===== config.mk =====
export PLATFORM = asap7
export DESIGN_NAME = cic_frame_sched
export DESIGN_NICKNAME = d
export VERILOG_FILES = /design/src/rtl/cic_frame_sched.sv
export SDC_FILE = /design/constraint.sdc
export NUM_CORES = 1
export LEC_CHECK = 0
export ABC_AREA = 1
export BUFFER_PORTS_ARGS = -buffer_cell BUFx2_ASAP7_75t_R
export CAP_MARGIN = 20
export CORE_AREA = 0.8 0.8 22.7 12
export CORNER = WC
export DETAILED_ROUTE_END_ITERATION = 6
export DIE_AREA = 0 0 23.5 12.8
export GPL_TIMING_DRIVEN = 0
export PLACE_DENSITY = 0.8
export SLEW_MARGIN = 0
export SYNTH_ARGS = -nofsm -noshare
export SYNTH_HDL_FRONTEND = slang
export SYNTH_SLANG_ARGS = --single-unit

===== constraint.sdc =====
# times in ps, capacitances in fF
create_clock -name clk -period 780 [get_ports clk]
set_input_delay 117 -clock clk [delete_from_list [all_inputs] [get_ports clk]]
set_output_delay 117 -clock clk [all_outputs]
set_load 0.5 [all_outputs]

===== src/rtl/cic_frame_sched.sv =====
// cic_frame_sched: collects one CIC sample per channel and streams them as a frame (frame_cnt gated by CIC_FRAME_SCHED_FRAME_CNT_EN)
module cic_frame_sched #(
  parameter int N_CH = 4,
  parameter int DW   = 32,
  parameter int CH_W = 2
) (
  input  logic               clk,
  input  logic               rst,
  input  logic               enable,
  input  logic [N_CH*DW-1:0] in_data,
  input  logic [N_CH-1:0]    in_valid,
  output logic [DW-1:0]      out_data,
  output logic [CH_W-1:0]    out_ch,
  output logic               out_last,
  output logic               out_valid,
  input  logic               out_ready,
  output logic [N_CH-1:0]    ovf,
  input  logic               ovf_clr,
  output logic [15:0]        frame_cnt
);
  typedef enum logic [1:0] {IDLE, COLLECT, SEND} state_t;
  state_t state_q, state_d;
  logic [N_CH-1:0] full_q, full_d, ovf_q, ovf_d, clr, cap;
  logic [N_CH-1:0][DW-1:0] hold_q, hold_d;
  logic [DW-1:0] out_data_q, out_data_d;
  logic [CH_W-1:0] out_ch_q, out_ch_d, nxt_ch;
  logic out_last_q, out_last_d, out_valid_q, out_valid_d;
  logic hs, last_hs;
  assign hs = out_valid_q & out_ready;
  assign last_hs = hs & (out_ch_q == CH_W'(N_CH - 1));
  assign nxt_ch = out_ch_q + 1'b1;
  // sequencing: fill, emit channel 0 on the fill edge, then one channel per handshake
  always_comb begin
    state_d = state_q;
    out_data_d = out_data_q;
    out_ch_d = out_ch_q;
    out_last_d = out_last_q;
    out_valid_d = out_valid_q;
    clr = '0;
    case (state_q)
      IDLE: state_d = enable ? COLLECT : IDLE;
      COLLECT: begin
        if (!enable) state_d = IDLE;
        else if (&full_q) begin
          state_d = SEND;
          out_data_d = hold_q[0];
          out_ch_d = '0;
          clr[0] = 1'b1;
          out_valid_d = 1'b1;
          out_last_d = (N_CH == 1);
        end
      end
      SEND: begin
        if (last_hs) begin
          out_valid_d = 1'b0;
          out_last_d = 1'b0;
          state_d = enable ? COLLECT : IDLE;
        end else if (hs) begin
          out_data_d = hold_q[nxt_ch];
          out_ch_d = nxt_ch;
          clr[nxt_ch] = 1'b1;
          out_last_d = (nxt_ch == CH_W'(N_CH - 1));
        end
      end
      default: state_d = IDLE;
    endcase
  end
  // capture and overwrite tracking; a load on the same edge consumes the old sample, so no overflow
  always_comb begin
    cap = (state_q != IDLE) ? in_valid : '0;
    for (int k = 0; k < N_CH; k++) hold_d[k] = cap[k] ? in_data[k*DW +: DW] : hold_q[k];
    full_d = (state_q == IDLE) ? '0 : ((full_q & ~clr) | cap);
    ovf_d = (ovf_clr ? '0 : ovf_q) | (cap & full_q & ~clr);
  end
  // state and datapath registers
  always_ff @(posedge clk) begin
    if (rst) begin
      state_q <= IDLE;
      full_q <= '0;
      hold_q <= '0;
      ovf_q <= '0;
      out_data_q <= '0;
      out_ch_q <= '0;
      out_last_q <= 1'b0;
      out_valid_q <= 1'b0;
    end else begin
      state_q <= state_d;
      full_q <= full_d;
      hold_q <= hold_d;
      ovf_q <= ovf_d;
      out_data_q <= out_data_d;
      out_ch_q <= out_ch_d;
      out_last_q <= out_last_d;
      out_valid_q <= out_valid_d;
    end
  end
  assign out_data = out_data_q;
  assign out_ch = out_ch_q;
  assign out_last = out_last_q;
  assign out_valid = out_valid_q;
  assign ovf = ovf_q;
`ifdef CIC_FRAME_SCHED_FRAME_CNT_EN
  logic [15:0] frame_cnt_q, frame_cnt_d;
  // completed-frame count, bumped on the final beat's handshake
  always_comb frame_cnt_d = frame_cnt_q + 16'(last_hs);
  // frame counter register
  always_ff @(posedge clk) frame_cnt_q <= rst ? 16'd0 : frame_cnt_d;
  assign frame_cnt = frame_cnt_q;
`else
  assign frame_cnt = 16'd0;
`endif
endmodule

* Word-level counts from Yosys, hierarchy flattened *
Index checks and enable logic that the tools add are counted.

word-level totals
  register bits = 174
  input port bits = 137
  word-level logic and storage cells = 79

operators by class
  add/subtract/negate cells = 1
  magnitude comparators = 2
  equal/unequal tests = 11
  mux-type cells = 36
  bitwise logic cells = 8
  reductions and logical operators = 10

operators by type and width
  operator                                                                number
  32-bit two-way mux                                                      5
  32-bit binary-select mux with 2-bit select                              1
  32-bit case mux with 2 select lines                                     1
  4-bit two-way mux                                                       4
  2-bit two-way mux                                                       7
  4-bit bitwise AND                                                       3
  4-bit AND reduction                                                     3
  1-bit two-way mux                                                       11
  2-bit != test (second input constant)                                   5
  4-bit bitwise OR                                                        2
  2-bit equality test (second input constant)                             3
  3-bit != test (second input constant)                                   2
  1-bit case mux with 2 select lines                                      3
  2-bit case mux with 3 select lines                                      1
  5-bit AND reduction                                                     1
  4-bit inverter                                                          1
  2-bit case mux with 2 select lines                                      1
  2-bit nonzero test                                                      2
  2-bit by 3-bit < comparator with 1-bit output (second input constant)   1
  3-bit two-way mux                                                       1
  2-bit by 1-bit adder with 2-bit output (second input constant)          1
  1-bit bitwise AND                                                       2
  1-bit demux with 2-bit select                                           1
  2-bit by 1-bit equality test with 1-bit output (second input constant)  1
  5 further kinds                                                         5

* Longest topological paths before layout *
  depth in word-level cells = 11
  gate-level depth with buffers = 9
  depth with buffers taken out = 7

* Least setup slack after synthesis *
Ideal clock, no wire load.

  path kind = register -> register
  from = register state_q[0]
  to = register out_data_q[1] (netlist: out_data[1])
  data arrival time = 367.1 ps
  data required time = 750.0 ps
  setup slack = 382.9 ps
  cell stages (with the launch flop) = 9
  buffers on the path = 1
  period minus slack after synthesis = 397.1 ps
  path through = DFFHQNx1 > INVx3 > NAND2x1 > AOI21x1 > INVx1 > NAND3x2 > BUFx3 > NOR2x1 > NOR2x2

between the ends
  word-level cells in the longest chain between the ends = 3
  elaborated cells on any way between the ends = 9
  classes of those cells = eq/ne (6); mux (1); reduce/logical (2)

RTL lines
  item                                                                                   RTL line  RTL
  from (decl)                                                                            22        state_t state_q, state_d;
  from (signal assigned)                                                                 87        state_q <= state_d;
  2-bit by 1-bit equality test with 1-bit output or 2-bit equality test (tied branches)  40        case (state_q)
  2-bit != test (no source line) or 2-bit nonzero test (tied branches)                   n/a
  5-bit AND reduction (no source line)                                                   n/a
  to (signal assigned)                                                                   91        out_data_q <= out_data_d;
  to (decl)                                                                              25        logic [DW-1:0] out_data_q, out_data_d;

Several ways; a longest one is shown, not always the timed one.
A chain may end at the register's enable or synchronous reset.

* Worst setup path in the final report *
  from = register state_q[1]
  to = register hold_q[126] in the netlist's numbering

between the ends
  word-level cells in the longest chain between the ends = 2

RTL lines
  item                  RTL line  RTL
  2-bit nonzero test    70        cap = (state_q != IDLE) ? in_valid : '0;
  4-bit two-way mux     70
  to (signal assigned)  89        hold_q <= hold_d;
  to (decl)             24        logic [N_CH-1:0][DW-1:0] hold_q, hold_d;

No other way between the ends.

==> results.json <==
{
  "fin_area_sq_um": 154,
  "dr.pass1.iters": 4,
  "cts_resized": 0,
  "worst_path_max_delay_cell": "DFFHQNx1",
  "routed_via_density": 7.15,
  "status": "complete, no violations",
  "synth_cells": 1022,
  "vias": 9482,
  "cp_data_required_time_ps": 871,
  "dp_hpwl_um": 2500,
  "drive_gt1_share_pct": 51.5,
  "die_height_um": 12.8,
  "initialDrtViolationCount": 139,
  "path_common_cell": "NAND2x1",
  "maxCapViolCount": 0,
  "max_freq_ghz": 2.15,
  "hold_path_class": "in2reg",
  "place_area_sq_um": 146,
  "rsz0062_at_grt": "no",
  "avgSynthCellArea_sq_um": 0.127,
  "grt_pass1_vias": 8445,
  "gp_congestion": 0.591,
  "area_growth_pct": 18.3,
  "grt_pass1_wl_um": 4680,
  "htree_num_levels": 4,
  "final_nets": 1369,
  "insertion_delay_ps": 116,
  "p_leak_nw": 2130,
  "final-setup-viol-count": 0,
  "rows": 41,
  "grt_max_degree": 17,
  "start_util_pct": 53.7,
  "num-fill-cells": 1279,
  "rrSetupSlack_ps": 316,
  "dr_wl_m3_um": 1200,
  "grt_usage_pct": 12.8,
  "cts.sinks": 174,
  "r2r_cells": 5,
  "postCtsHoldBufs": 0,
  "root_buffer": "BUFx8",
  "cp.depth": 5,
  "dieWidth_um": 23.5,
  "timing.rr.start": "state_q[1]$_SDFFE_PP0P_",
  "crit_path_cell_trace": "NAND2x1 -> NAND2x1 -> INVx1 -> BUFx2 -> OA21x2",
  "cts_inserted_buffers": 17,
  "port-buffer-count": 176,
  "fin_crit_ps": 464,
  "hold_slack_ps": 23.3,
  "peakVddDrop_uv": 2920,
  "cp-end-kind": "flop",
  "finalHoldViolCount": 0,
  "n_antenna_cell": 0,
  "syn-cell-area_sq_um": 130,
  "path_clk_slew_ps": 20,
  "crit_path_end": "hold_q[126]$_SDFFE_PP0P_",
  "finalCritPeriodShare_pct": 59.5,
  "cts_setup_buffers": 0,
  "cp-start-kind": "flop",
  "setup.worst_path.start": "state_q[1]$_SDFFE_PP0P_",
  "die_area_sq_um": 301,
  "finalPower_mw": 0.562,
  "rr_endpoint": "hold_q[126]$_SDFFE_PP0P_",
  "wire_per_inst_um": 2.37,
  "power.density_nw_per_um2": 3650,
  "critPathKind": "reg2reg",
  "cts_tree": "built",
  "overflow": 0,
  "path_buf_inv": 2,
  "drt_wl_total_um": 3140,
  "cp.arrival_ps": 556,
  "final-max-slew-violation-count": 0,
  "final.setup.tns_ps": 0,
  "wl_m4_um": 472,
  "route.detailed.drc": 0,
  "worstMarginPinSlew_ps": 166,
  "ios": 193,
  "yosysSeqAreaShare_pct": 39.0,
  "max_stage_delay_ps": 114,
  "maxSlewHeadroom_pct": 48.1,
  "cts_max_path_buffers": 2,
  "wl_m2_um": 1340,
  "synth_seq_cells": 174,
  "coreArea_sq_um": 242,
  "path_max_fanout": 10,
  "ys_types": 25,
  "yosys_warnings": 1,
  "skew_ps": 8.89,
  "drtAntennaViolNets": 0,
  "crit_family": "buffers and inverters",
  "hold_depth": 2
}
[cells in the mapped netlist, drive strengths merged]
library cell  count  area share [%]
AOI22            20             2.2
OA21            115             9.0
TIELO             1           0.034
INV             100             3.4
AO21              7            0.47
NOR3             10             1.2
AND2             28             1.9
NOR2            115             9.1
AOI21            39             3.5
DFFHQN          174              39
BUF             166              10
OAI21            46             4.1
NAND2           113             7.8
AOI211            2            0.27
OA211            84             7.5
NAND3             2            0.35
[per-layer routing]
metal / share of wire [%] / track usage [%]
M7: 0 / 0
M6: 0 / 0
M5: 4.1 / 3.59
M4: 15 / 5.78
M3: 38 / 20.0
M2: 43 / 34.2
[power breakdown]
group          total, mW  switching [mW]  internal [mW]  leakage, nW
clock network      0.249          0.0904          0.159          168
logic             0.0800          0.0380         0.0404         1510
registers          0.233         0.00679          0.225          460
total              0.562           0.135          0.425         2130
[worst register-to-register path: stages, from the launching register on]
cell and delay [ps]:
DFFHQNx1 114, NAND2x1 83, NAND2x1 54, INVx1 66, BUFx2 78, OA21x2 48
[cell usage in the layout, fill, tap and decap left out, types with 4 or more instances in the layout]
cell type	instances
OAI21x1	46
INVx2	4
DFFHQNx1	174
NOR3x1	10
OA21x2	115
AO21x1	7
OA211x2	84
BUFx6f	7
TIELOx1	16
BUFx4f	4
BUFx2	315
INVx3	5
NAND2x2	4
NOR2x2	30
BUFx16f	16
AOI21x1	39
BUFx3	18
NOR2x1	85
AOI22x1	20
NAND2x1	109
AND2x2	28
INVx1	95
[logic make-up (layout without fill, tap and decap cells)]
group                  after synthesis  count (layout)  share of synthesized area [%]
other                                1              16                         0.0337
DFF                                174             174                           39.0
AOI/OAI and AO/OA                  313             313                           27.2
buffers and inverters              266             474                           13.4
and+or+nand+nor                    268             268                           20.3
[sequential cells by signal, indices dropped and copies added (netlist names)]
name       flops
ovf            4
out_data      32
out_ch         2
out_last       1
state_q        2
hold_q       128
out_valid      1
full_q         4
[through the flow]
stage	setup slack [ps]	utilization [%]	std cells
6_report	316	63.5	1327
5_1_grt	309	63.5	1327
4_1_cts	333	63.5	1327
3_5_place_dp	273	60.2	1295
3_3_place_gp	273	60.2	1295
2_1_floorplan	383	-	1037
[layout make-up]
type	instances	area (sq um)	area share [%]
buffer	166	13.0	8.43
clock buffer	24	7.17	4.67
clock inverter	8	0.729	0.474
inverter	100	4.46	2.90
multi-input combinational	581	61.8	40.2
sequential	174	50.7	33.0
tap	82	2.39	1.56
tie	16	0.700	0.455
timing repair buffer	176	12.8	8.35
[how the worst min path moves through the flow]
stage | from | endpoint | slack [ps]
detailed placement | out_last$_SDFFE_PP0P_ | out_last$_SDFFE_PP0P_ | 79
floorplan | out_last$_SDFFE_PP0P_ | out_last$_SDFFE_PP0P_ | 76
finish | rst | out_valid$_SDFFE_PP0P_ | 23
CTS | rst | out_valid$_SDFFE_PP0P_ | 21
global placement | out_last$_SDFFE_PP0P_ | out_last$_SDFFE_PP0P_ | 78
global route | rst | out_valid$_SDFFE_PP0P_ | 21
Power figures use the tool's default switching activity.
